==> src/rtl/dpwm_generator.sv <==
// -----------------------------------------------------------------------------
// dpwm_generator
//   DPWM output stage fed by the frequency memory. A prescaler divides CLK
//   into timebase ticks. A tick counter then walks through one PWM period of
//   'frecuencia' ticks. The period and compare values live in shadow registers
//   that are reloaded only at a period wrap or when the block is enabled, so a
//   period already in progress is never cut short or stretched by new inputs.
//
// Parameters
//   PRESC_DIV  CLK cycles per timebase tick
//   PRESC_W    prescaler width, must hold PRESC_DIV-1
//
// Ports
//   CLK         in   system clock
//   RST         in   asynchronous, active-high reset
//   enable      in   1 = generate PWM, 0 = idle with output low
//   frecuencia  in   [7:0] period in ticks (values below 2 are clamped to 2)
//   duty        in   [3:0] duty level n, high time = n/16 of the period
//   pwm_out     out  registered PWM waveform
//   period_end  out  one-CLK pulse marking the end of each completed period
//   running     out  high while the FSM is in RUN
// -----------------------------------------------------------------------------
module dpwm_generator #(
  parameter int PRESC_DIV = 100,
  parameter int PRESC_W   = 7
) (
  input  logic       CLK,
  input  logic       RST,
  input  logic       enable,
  input  logic [7:0] frecuencia,
  input  logic [3:0] duty,
  output logic       pwm_out,
  output logic       period_end,
  output logic       running
);

  typedef enum logic {IDLE, RUN} state_t;

  state_t             state, state_nx;
  logic [PRESC_W-1:0] presc;
  logic [7:0]         cnt;
  logic [7:0]         per_sh;
  logic [7:0]         cmp_sh;

  logic [7:0]  per;
  logic [11:0] prod;
  logic [7:0]  cmp;
  logic        tick;
  logic        wrap;
  logic        pwm_d;
  logic        pe_d;
  logic        run_d;

  // Period clamp and compare value, computed from the live inputs. They only
  // reach the waveform through the shadow registers.
  assign per  = (frecuencia < 8'd2) ? 8'd2 : frecuencia;
  assign prod = {4'd0, per} * {8'd0, duty};
  assign cmp  = prod[11:4];

  assign tick = (presc == PRESC_W'(PRESC_DIV - 1));
  assign wrap = tick && (cnt == per_sh - 8'd1);

  // State register
  // NOTE: every clocked process uses non-blocking assignments so all flops
  // sample the pre-edge values, independent of process evaluation order.
  always_ff @(posedge CLK or posedge RST) begin
    if (RST) state <= IDLE;
    else     state <= state_nx;
  end

  // Next-state logic
  // NOTE: each combinational output gets a default before the case so no
  // path leaves it unassigned, which would infer a latch.
  always_comb begin
    state_nx = state;
    case (state)
      IDLE:    if (enable)  state_nx = RUN;
      RUN:     if (!enable) state_nx = IDLE;
      default: state_nx = IDLE;
    endcase
  end

  // Output logic. Dropping enable takes priority over a wrap that happens on
  // the same edge, so an abort never produces period_end. pwm_out is forced
  // low on the abort edge itself.
  always_comb begin
    pwm_d = 1'b0;
    pe_d  = 1'b0;
    run_d = (state_nx == RUN);
    if (state == RUN && enable) begin
      pwm_d = (cnt < cmp_sh);
      pe_d  = wrap;
    end
  end

  // Datapath: prescaler, tick counter, shadows and registered outputs
  always_ff @(posedge CLK or posedge RST) begin
    if (RST) begin
      presc      <= '0;
      cnt        <= '0;
      per_sh     <= '0;
      cmp_sh     <= '0;
      pwm_out    <= 1'b0;
      period_end <= 1'b0;
      running    <= 1'b0;
    end else begin
      pwm_out    <= pwm_d;
      period_end <= pe_d;
      running    <= run_d;

      if (state == IDLE) begin
        presc <= '0;
        cnt   <= '0;
        if (enable) begin
          per_sh <= per;
          cmp_sh <= cmp;
        end
      end else if (!enable) begin
        // Abort: leave the counters clean for the next IDLE->RUN start.
        presc <= '0;
        cnt   <= '0;
      end else begin
        presc <= tick ? '0 : presc + PRESC_W'(1);
        if (wrap) begin
          cnt    <= '0;
          per_sh <= per;
          cmp_sh <= cmp;
        end else if (tick) begin
          cnt <= cnt + 8'd1;
        end
      end
    end
  end

endmodule

==> config.mk <==
export PLATFORM = asap7
export DESIGN_NAME = dpwm_generator
export DESIGN_NICKNAME = d
export VERILOG_FILES = /design/src/rtl/dpwm_generator.sv
export SDC_FILE = /design/constraint.sdc
export NUM_CORES = 1
export LEC_CHECK = 0
export ABC_AREA = 1
export BUFFER_PORTS_ARGS = -buffer_cell BUFx3_ASAP7_75t_R
export CAP_MARGIN = 10
export CORE_MARGIN = 2
export CORE_UTILIZATION = 43
export CORNER = TC
export DETAILED_ROUTE_END_ITERATION = 16
export PLACE_DENSITY_LB_ADDON = 0.2
export SYNTH_ARGS = -nofsm -noshare
export SYNTH_HDL_FRONTEND = slang
export SYNTH_SLANG_ARGS = --single-unit
==> constraint.sdc <==
# times in ps, capacitances in fF
create_clock -name CLK -period 1170 [get_ports CLK]
set_clock_uncertainty 5 [all_clocks]
set_input_delay 58.5 -clock CLK [delete_from_list [all_inputs] [get_ports CLK]]
set_output_delay 58.5 -clock CLK [all_outputs]
set_load 0.5 [all_outputs]
# Word-level counts from Yosys, hierarchy flattened
# Index checks and enable logic that the tools add are counted.
# op_classes
order_cmp	2
eq_ne	4
n_reduce_logical	3
n_addsub	3
n_mul	1
muxes	19
# op_table
operator	n
8-bit 2-to-1 mux	13
7-bit 2-to-1 mux	3
8-bit by 4-bit multiplier with 12-bit output	1
8-bit by 1-bit adder with 8-bit output, second input constant	1
8-bit equality test	1
8-bit by 2-bit < comparator with 1-bit output, second input constant	1
8-bit < comparator	1
8-bit by 1-bit subtractor with 8-bit output, second input constant	1
7-bit by 1-bit adder with 7-bit output, second input constant	1
7-bit equality test, second input constant	1
4-bit by 2-bit != test with 1-bit output, second input constant	1
1-bit 2-to-1 mux	3
1-bit logical AND	2
2-bit by 1-bit != test with 1-bit output, second input constant	1
2-bit AND reduction	1
# totals
output_inout_bits	3
ff_bits	34
elab_cells	39

# Depth between registers and ports, before layout
# Gate-level depths: netlist (run 1).
# depth
ltp_word	6
ltp_mapped	19

# Least setup slack after synthesis (run 1)
# Ideal clock, no wire load.
# synth_timing
path_type	input -> register
startpoint	in frecuencia[6]
endpoint	reg cmp_sh[5]
arrival_ps	486.2
slack_ps	650.3
path_stages	19
required_ps	1136.6
setup_ps	28.4
path_cell_list	BUFx3 -> NOR2x1 -> NAND2x1 -> OAI21x1 -> INVx1 -> AND2x2 -> XOR2x2 -> XOR2x2 -> FAx1 -> AOI21x1 -> NAND2x1 -> INVx1 -> FAx1 -> INVx1 -> AO21x1 -> AO21x1 -> XOR2x2 -> NAND2x2 -> OAI21x1
# synth_via
elab_chain_cells	6
word_cells_on_any_way	7
# synth_rtl
item	line	text
from (decl)	30	input logic [7:0] frecuencia,
8-bit by 2-bit < comparator with 1-bit output	56	assign per = (frecuencia < 8'd2) ? 8'd2 : frecuencia;
8-bit 2-to-1 mux (*)	56	
8-bit by 4-bit multiplier with 12-bit output (*)	57	assign prod = {4'd0, per} * {8'd0, duty};
8-bit 2-to-1 mux	124	if (wrap) begin
8-bit 2-to-1 mux	118	end else if (!enable) begin
8-bit 2-to-1 mux (*)	111	if (state == IDLE) begin
to (signal assigned)	116	cmp_sh <= cmp;
to (signal assigned)	127	cmp_sh <= cmp;
to (decl)	43	logic [7:0] cmp_sh;
# Every way passes the cells marked *; elsewhere a longest branch is shown, timed or not. The select of a mux whose other input is x is not followed.
# A chain may end at the register's enable or synchronous reset.

# Worst setup path after layout (run 1)
# Same ends and word-level chain as after synthesis.

==> results.ini, run 1 <==
[status]
status = finished clean

[sta]
setup_viol = 0
drv_slew = 0
min_period_ps = 487
fin_crit_sh = 0.416
finalHoldWorstSlack_ps = 18.6
maxSlewHeadroom = 0.355
fin_ws_ps = 683
worstMarginPinSlew_ps = 206
finalHoldViolCount = 0
rsz0062_at_grt = false
fmax_mhz = 2050
fin_setup_tns_ps = 0

[yosys]
ys_dominant_reg_cell = DFFASRHQNx1
synth_comb_area_leader = simple AND/OR/NAND/NOR gates
ys_seq_area_frac = 0.304
synth_top_area_frac = 0.304
synth_compound_area_frac = 0.165
synthXorXnorAreaFrac = 0.0987
synthTopCellsByArea = DFFASRHQNx1 (30%), XOR2x2 (9.1%), AND2x2 (6.8%), NOR2x1 (6.4%), INVx1 (5.9%)
syn_area_per_cell_um2 = 0.129
yosys_warnings = 1
async_flop_share = 1.00
synth_area_um2 = 42.4
yosysTopAreaCell = DFFASRHQNx1
yosys.area_share.simple = 0.290
ys_ff_latch = 34
synthAdderAreaFrac = 0.0609
ys_types = 35
synth_cells = 328

[floorplanning]
die_h_um = 13.9
ios = 18
coreArea_um2 = 95.5
die_w_um = 13.9
rows = 36
start_util = 0.444
die_area_um2 = 194

[placement]
dpl_cell_area_um2 = 46.6
pre_cts_ws_ps = 628
placed_cells = 444
io_buffers = 17
dpl.hpwl_um = 537
gp_congestion = 0.547

[layout]
finalInstanceArea_um2 = 47.2
multi_input_area_um2 = 26.0
diodes = 0
fin_util = 0.494
register_area_um2 = 12.9
fillers = 548
drive_gt1_frac = 0.295
nets = 407
finalNonFillerCells = 452
area_growth_pct = 11.2

[global_routing]
grt_max_degree = 35
grt_pass1_vias = 2404
grt_pass1_wl_um = 1110
track_usage = 0.0421
grt_overflow = 0

[worst_setup_path]
worst-path-max-fanout = 7
cp-end-kind = flop
crit_family = compound AO/OA/AOI/OAI gates
cpPeakStageDelay_ps = 64
crit_slowest_cell = FAx1
r2r_slack_ps = 716
cp_data_required_time_ps = 1195
path_cells = BUFx3, NOR2x1, NAND2x1, OAI21x1, INVx1, AND2x2, XOR2x2, XOR2x2, FAx1, AOI21x1, NAND2x1, INVx1, FAx1, INVx1, AO21x1, AO21x1, XOR2x2, NAND2x2, OAI21x1
path_class = in2reg
start_kind = input pin
cp_num_buf_inv = 4
r2r-end = per_sh[0]
rr_worst_depth = 10
worstPathArrival_ps = 512
r2r_start = per_sh[0]

[clocking]
clock-sinks = 34
postCtsSetupRepairBufs = 0
cts_buffers = 5
cts_buffer_depth = 2
htreeDepth = 2
root_buffer = BUFx2
clkSlewWorstSetupHoldPaths_ps = 31
cts_tree = built
clock_latency_ps = 52

[route]
routed-wl-m4_um = 42
drtIter0Drc = 43
routedWlPerCell_um = 1.38
viasPerCell = 5.65
routedLengthm2_um = 268
drc = 0
antenna_left = 0
drt-total-wl_um = 624
num_vias = 2555
wl_m3_um = 303
first_pass_iters = 2

[worst_hold_path]
min_path_type = in2reg
min_delay_worst_endpoint = running
hold_start = enable
hold_depth = 2

[power]
power_density_mw_per_mm2 = 2020
p_leak_nw = 31.5
p_total_mw = 0.0954
ir_drop_mv = 0.697

[flow_run]
drv_cap = 0

layer usage:
layer  GRT usage  part of all wire
M2        0.0985              0.43
M3        0.0815              0.49
M4        0.0142             0.067
M7             0                 0
M6             0                 0
M5        0.0106             0.014
repair_timing:
action	CTS	global route
hold buffers	1	0
hold endpoints to repair	1	0
gates resized for setup	0	0
cells in the mapped netlist (2+ instances only):
cell type	n
NOR2x1	31
DFFASRHQNx1	34
AND4x1	4
NAND2x2	9
XOR2x2	24
AND2x2	33
OAI21x1	17
AOI21x1	12
AND3x4	2
OA21x2	11
AND3x1	14
BUFx2	3
OR2x2	2
AO22x1	2
FAx1	12
INVx1	57
NAND2x1	25
NOR3x1	2
NAND3x1	2
BUFx12f	2
OR3x1	2
AO21x1	15
sequential cells by signal, indices dropped and copies added, names as in the netlist:
register	count
period_end	1
cmp_sh	8
cnt	8
running	1
pwm_out	1
presc	7
per_sh	8
worst max-delay path by stage:
stage                  startpoint   endpoint  slack [ps]  depth (start not counted)
detailed placement  frecuencia[6]  cmp_sh[5]         628                         19
floorplan           frecuencia[6]  cmp_sh[5]         650                         19
global route        frecuencia[6]  cmp_sh[5]         665                         19
finish              frecuencia[6]  cmp_sh[5]         683                         19
CTS                 frecuencia[6]  cmp_sh[5]         684                         19
global placement    frecuencia[6]  cmp_sh[5]         637                         19
layout make-up:
type | count | share of cell area
Clock buffer | 6 | 0.00927
Clock inverter | 1 | 0.00185
Inverter | 57 | 0.0529
Multi-Input combinational cell | 229 | 0.552
Sequential cell | 34 | 0.273
Tap cell | 72 | 0.0445
Tie cell | 34 | 0.0315
Timing Repair Buffer | 19 | 0.0349
cell families (layout without fill, tap and decap cells):
kind of cell / count (synthesis) / count (layout)
flops: 34 / 34
fa+ha+maj: 13 / 13
compound gates: 63 / 63
other cells: 1 / 34
simple gates: 127 / 127
xor+xnor: 26 / 26
buf+inv: 64 / 83
cells in the final DEF, fill, tap and decap left out:
cell         netlist  final
AND2x2            33     33
AND3x1            14     14
AND3x4             2      2
AND4x1             4      4
AO21x1            15     15
AO221x1            1      1
AO22x1             2      2
AO32x1             1      1
AOI21x1           12     12
AOI22x1            1      1
BUFx2              3      7
BUFx3              1     18
DFFASRHQNx1       34     34
FAx1              12     12
INVx1             57     57
INVx4              0      1
MAJx2              1      1
NAND2x1           25     25
NAND2x2            9      9
NAND3x1            2      2
NOR2x1            31     31
NOR2x2             1      1
NOR3x1             2      2
OA211x2            1      1
OA21x2            11     11
OA221x2            1      1
OAI21x1           17     17
OAI22x1            1      1
OR2x2              2      2
OR3x1              2      2
TIEHIx1            1     34
XNOR2x2            1      1
XOR2x1             1      1
XOR2x2            24     24
power by group:
group	switching, mW	internal [mW]
Combinational	0.0236	0.0220
Clock	0.0110	0.00561
Sequential	0.00396	0.0291
No activity file was read; power rests on OpenSTA's default activity.
==> run 2: changes to the inputs <==
Clock period 1170 ps to 480 ps, I/O delays scaled along.
==> run 2 against run 1 <==
Power rose by 150%. Flip-flop and latch count did not move. Critical path depth rose by 1. Clock power grew to 2.6 times the previous value. Sequential share of layout area fell by 0.72 points. Cell area rose by 2.7%. Worst setup slack got worse by 640 ps. Worst hold slack lost 15 ps. Die area unchanged. Combinational power rose by 150%. Via count up 1.9%. Routed wire length unchanged. Highest routed layer unchanged.
==> results.ini, run 2 (synthesized netlist as in run 1, its figures left out) <==
[status]
status = finished clean

[route]
drc = 0  ; unchanged
drt-total-wl_um = 624  ; unchanged
first_pass_iters = 2  ; unchanged
routedWlPerCell_um = 1.34  ; -3.2%
antenna_left = 0  ; unchanged
viasPerCell = 5.58  ; -1.4%
num_vias = 2604  ; +1.9%
drtIter0Drc = 56  ; +30%

[sta]
worstMarginPinSlew_ps = 99.3  ; -107 ps
fin_crit_sh = 0.911
finalHoldViolCount = 0  ; unchanged
drv_slew = 0  ; unchanged
rsz0062_at_grt = false
maxSlewHeadroom = 0.690  ; +0.335
setup_viol = 0  ; unchanged
fmax_mhz = 2290
min_period_ps = 437

[worst_setup_path]
cp_data_required_time_ps = 507  ; -688 ps
cp_num_cells = 20  ; +1
rr_worst_depth = 11  ; +1
path_cells = BUFx2, BUFx3, NOR2x1, NAND2x1, OAI21x1, INVx1, AND2x2, XOR2x2, XOR2x2, FAx1, AOI21x1, NAND2x1, INVx1, FAx1, INVx1, AO21x1, AO21x1, XOR2x2, NAND2x2, OAI21x1
path_class = in2reg
crit_slowest_cell = FAx1
r2r_start = per_sh[0]
crit_family = compound AO/OA/AOI/OAI gates
start_kind = input pin
cp-end-kind = flop
critPathCapture = cmp_sh[5]
crit_start = frecuencia[3]
cpPeakStageDelay_ps = 62  ; -2 ps
r2r-end = per_sh[1]
worstPathArrival_ps = 464  ; -48 ps
cp_num_buf_inv = 5  ; +1
worst-path-max-fanout = 3  ; -4
r2r_slack_ps = 85  ; -631 ps

[layout]
fin_util = 0.507  ; +0.0134
drive_gt1_frac = 0.322  ; +0.0268
diodes = 0  ; unchanged
final_cell_mix = INVx1 (57), DFFASRHQNx1 (34), TIEHIx1 (34), AND2x2 (33), NOR2x1 (31)
nets = 421  ; +3.4%
finalInstanceArea_um2 = 48.4  ; +2.7%
final_common_cell = INVx1
reg_top3 = cmp_sh (8), cnt (8), per_sh (8)
finalNonFillerCells = 467  ; +3.3%
fillers = 520  ; -5.1%
register_area_um2 = 12.9  ; unchanged
area_growth_pct = 14.3
multi_input_area_um2 = 26.0  ; unchanged

[flow_run]
drv_cap = 0  ; unchanged

[floorplanning]
ios = 18  ; unchanged
die_w_um = 13.9  ; unchanged
coreArea_um2 = 95.5  ; unchanged
die_area_um2 = 194  ; unchanged
die_h_um = 13.9  ; unchanged
start_util = 0.444  ; unchanged
rows = 36  ; unchanged

[placement]
gp_congestion = 0.549  ; +0.44%
dpl.hpwl_um = 536  ; about the same
placed_cells = 454  ; +2.3%
io_buffers = 17  ; unchanged
dpl_cell_area_um2 = 47.5  ; +2.0%

[clocking]
clkSlewWorstSetupHoldPaths_ps = 32  ; about the same
clock_latency_ps = 52  ; about the same
cts_buffers = 5  ; unchanged
postCtsSetupRepairBufs = 0  ; unchanged
cts_tree = built
cts_buffer_depth = 2  ; unchanged
htreeDepth = 2  ; unchanged
clock-sinks = 34  ; unchanged
root_buffer = BUFx2

[worst_hold_path]
min_path_type = in2reg

[power]
p_total_mw = 0.237  ; +150%
ir_drop_mv = 1.94  ; +180%
p_leak_nw = 33.0  ; +4.7%
power_density_mw_per_mm2 = 4890  ; +140%

[global_routing]
track_usage = 0.0430  ; +0.000959
grt_max_degree = 35  ; unchanged
grt_pass1_wl_um = 1140  ; +2.6%
grt_pass1_vias = 2668  ; +11%
grt_overflow = 0  ; unchanged

## run 2: changes by cell type in the layout (fill, tap and decap cells not counted), sizes merged
cell	previous run	this run
BUF	25	40
## run 2: worst min path at each step
stage | from | endpoint | slack, ps | cells past startpoint
finish | frecuencia[4] | per_sh[4] | 4 | 4
global placement | enable | running | 28 | 1
CTS | enable | running | 0.1 | 3
detailed placement | enable | running | 28 | 1
global route | frecuencia[7] | per_sh[7] | 1 | 4
floorplan | enable | running | 9 | 0
## run 2: layout make-up
class / count / area share
inverter: 57 / 0.0515
tap: 72 / 0.0433
multi-input combinational: 229 / 0.537
clock inverter: 1 / 0.00150
sequential: 34 / 0.266
timing repair buffer: 33 / 0.0593
tie: 34 / 0.0307
clock buffer: 7 / 0.0105
## run 2: power by group
part	switching, mW	internal, mW	total [mW]
combinational	0.0579	0.0555	0.113
clock	0.0272	0.0155	0.0427
sequential	0.00969	0.0709	0.0806
total	0.0948	0.142	0.237
## run 2: per-layer routing
layer | wire [µm] | track usage | part of all wire | vias to the layer above
M5 | 11 | 0.0119 | 0.018 | 0
M2 | 250 | 0.0914 | 0.40 | 1441
M4 | 43 | 0.0146 | 0.069 | 9
M3 | 319 | 0.0905 | 0.51 | 57
M7 | 0 | 0 | 0 | -
M6 | 0 | 0 | 0 | 0
M1 | - | - | - | 1097
## run 2: metrics by stage
step	setup TNS (ps)	worst slack, ps	hold WS (ps)
floorplan	0	0.486	8.62
global placement	0	4.87	27.9
detailed placement	-4.67	-4.67	27.8
CTS	0	56.6	0.147
global route	0	23.2	1.20
finish	0	42.9	3.66
## run 2: tightest hold or removal path, stage by stage
cell and delay [ps]:
BUFx3 15, BUFx3 21, NAND2x2 12, OAI21x1 8
## run 2: repair_timing
action                                 CTS  global route
gates resized for setup                  0             0
hold buffers                             3             2
endpoints found under the hold margin   27             5
==> run 3: changes to the inputs <==
Settings changed: CORE_MARGIN 2 to unset.
==> run 3 against run 2 <==
Global-route usage increased by 1.8 points. Routed wire length decreased by 1.9%. Sequential power is essentially flat. Combinational power hardly changed. Flip-flop and latch count unchanged. Critical path depth is 1 lower. Critical path type unchanged. Highest routed layer unchanged.
==> results.ini, run 3 (synthesized netlist as in run 1, its figures left out) <==
[sta]
fmax_mhz = 2390  ; +4.5%
fin_crit_sh = 0.872  ; -0.0390
fin_setup_tns_ps = 0  ; unchanged
drv_slew = 0  ; unchanged
setup_viol = 0  ; unchanged
maxSlewHeadroom = 0.672  ; -0.0177
rsz0062_at_grt = false
finalHoldViolCount = 0  ; unchanged
min_period_ps = 418  ; -18.7 ps
worstMarginPinSlew_ps = 105  ; +5.65 ps

[layout]
drive_gt1_frac = 0.320  ; -0.00172
reg_top3 = cmp_sh (8), cnt (8), per_sh (8)
nets = 420  ; -0.24%
fin_util = 0.504  ; -0.00292
final_common_cell = INVx1
fillers = 551  ; +6.0%
area_growth_pct = 14.2  ; about the same
diodes = 0  ; unchanged
finalInstanceArea_um2 = 48.4  ; about the same
final_cell_mix = INVx1 (57), DFFASRHQNx1 (34), TIEHIx1 (34), AND2x2 (33), NOR2x1 (31)

[route]
first_pass_iters = 2  ; unchanged
routedWlPerCell_um = 1.31  ; -1.7%
num_vias = 2643  ; +1.5%
antenna_left = 0  ; unchanged
drtIter0Drc = 60  ; +7.1%
drc = 0  ; unchanged
drt-total-wl_um = 612  ; -1.9%
viasPerCell = 5.67  ; +1.7%

[clocking]
clock_latency_ps = 51  ; about the same
cts_tree = built
clock-sinks = 34  ; unchanged
cts_buffer_depth = 2  ; unchanged
cts_buffers = 5  ; unchanged
clkSlewWorstSetupHoldPaths_ps = 31  ; about the same
root_buffer = BUFx2
htreeDepth = 2  ; unchanged

[floorplanning]
start_util = 0.441  ; -0.00243
ios = 18  ; unchanged
die_w_um = 11.9  ; -14%
coreArea_um2 = 96.1  ; +0.55%
rows = 36  ; unchanged
die_h_um = 11.9  ; -14%
die_area_um2 = 142  ; -27%

[placement]
gp_congestion = 0.549  ; about the same
dpl.hpwl_um = 526  ; -1.9%
dpl_cell_area_um2 = 47.6  ; +0.12%
io_buffers = 17  ; unchanged

[global_routing]
grt_pass1_vias = 2660  ; -0.30%
grt_max_degree = 35  ; unchanged
track_usage = 0.0606  ; +0.0176
grt_overflow = 0  ; unchanged
grt_pass1_wl_um = 1130  ; -1.1%

[worst_hold_path]
min_path_type = in2reg

[power]
power_density_mw_per_mm2 = 4900  ; +0.34%
ir_drop_mv = 1.52  ; -22%
p_leak_nw = 33.1  ; +0.17%

[worst_setup_path]
cp_data_required_time_ps = 506  ; about the same
path_class = in2reg
worst-path-max-fanout = 3  ; unchanged
cp-end-kind = flop
start_kind = input pin
worstPathArrival_ps = 445  ; -19 ps

[status]
status = finished clean

[flow_run]
drv_cap = 0  ; unchanged

[run 3: cell types whose count changed in the layout (fill, tap and decap cells not counted)]
cell / before / now
BUFx10: 0 / 1
BUFx6f: 1 / 0
BUFx2: 12 / 11
[run 3: critical path, stage by stage]
cell     delay [ps]
BUFx3            14
NOR2x1           12
NAND2x1          20
OAI21x1          14
INVx1            14
AND2x2           22
XOR2x2           28
XOR2x2           35
FAx1             61
AOI21x1          19
NAND2x1          19
INVx1            15
FAx1             22
INVx1            18
AO21x1           28
AO21x1           24
XOR2x2           36
NAND2x2           9
OAI21x1           8
[run 3: cell type report]
class / instances / area (µm²) / share of cell area
multi-input combinational: 229 / 26.0 / 0.537
sequential: 34 / 12.9 / 0.266
timing repair buffer: 32 / 2.86 / 0.0590
inverter: 57 / 2.49 / 0.0515
tap: 72 / 2.10 / 0.0433
tie: 34 / 1.49 / 0.0307
clock buffer: 7 / 0.510 / 0.0105
clock inverter: 1 / 0.0729 / 0.00151
[run 3: what timing repair did]
| action | in CTS | in global routing |
|---|---|---|
| setup buffers | 0 | 0 |
| hold endpoints to repair | 33 | 0 |
| hold buffers | 4 | 0 |
| resized for setup | 0 | 0 |
| endpoints found under the setup margin | 0 | 0 |
[run 3: power breakdown]
group	switching (mW)	internal [mW]	leakage (nW)	total [mW]
registers	0.00981	0.0709	5.39	0.0807
clock network	0.0273	0.0155	0.554	0.0428
logic	0.0583	0.0556	27.1	0.114
[run 3: final timing paths]
path	end	slack, ps	from	depth (start not counted)
worst max register to register	per_sh[0]	64	per_sh[0]	11
worst min-delay path	per_sh[3]	4	frecuencia[3]	4
worst max-delay path	cmp_sh[5]	62	frecuencia[6]	19
min in group asynchronous	presc[1]	13	RST	4
max in group asynchronous	per_sh[4]	424	RST	4
worst min register to register	cmp_sh[2]	51	cmp_sh[2]	1
[run 3: layer usage]
| layer | up-vias | routed length [µm] | track usage |
|---|---|---|---|
| M1 | 1094 | - | - |
| M2 | 1482 | 249 | 0.136 |
| M3 | 58 | 317 | 0.127 |
| M4 | 9 | 34 | 0.0158 |
| M5 | 0 | 11 | 0.0167 |
| M6 | 0 | 0 | 0 |
| M7 | - | 0 | 0 |
[run 3: through the flow]
step	hold slack [ps]	setup slack, ps	power [mW]	instances
global route	2.10	42.5	0.248	466
floorplan	8.62	0.486	0.184	361
detailed placement	27.7	-0.302	0.197	454
CTS	2.34	60.4	0.239	466
global placement	27.8	5.62	0.196	454
finish	3.80	61.7	0.237	466
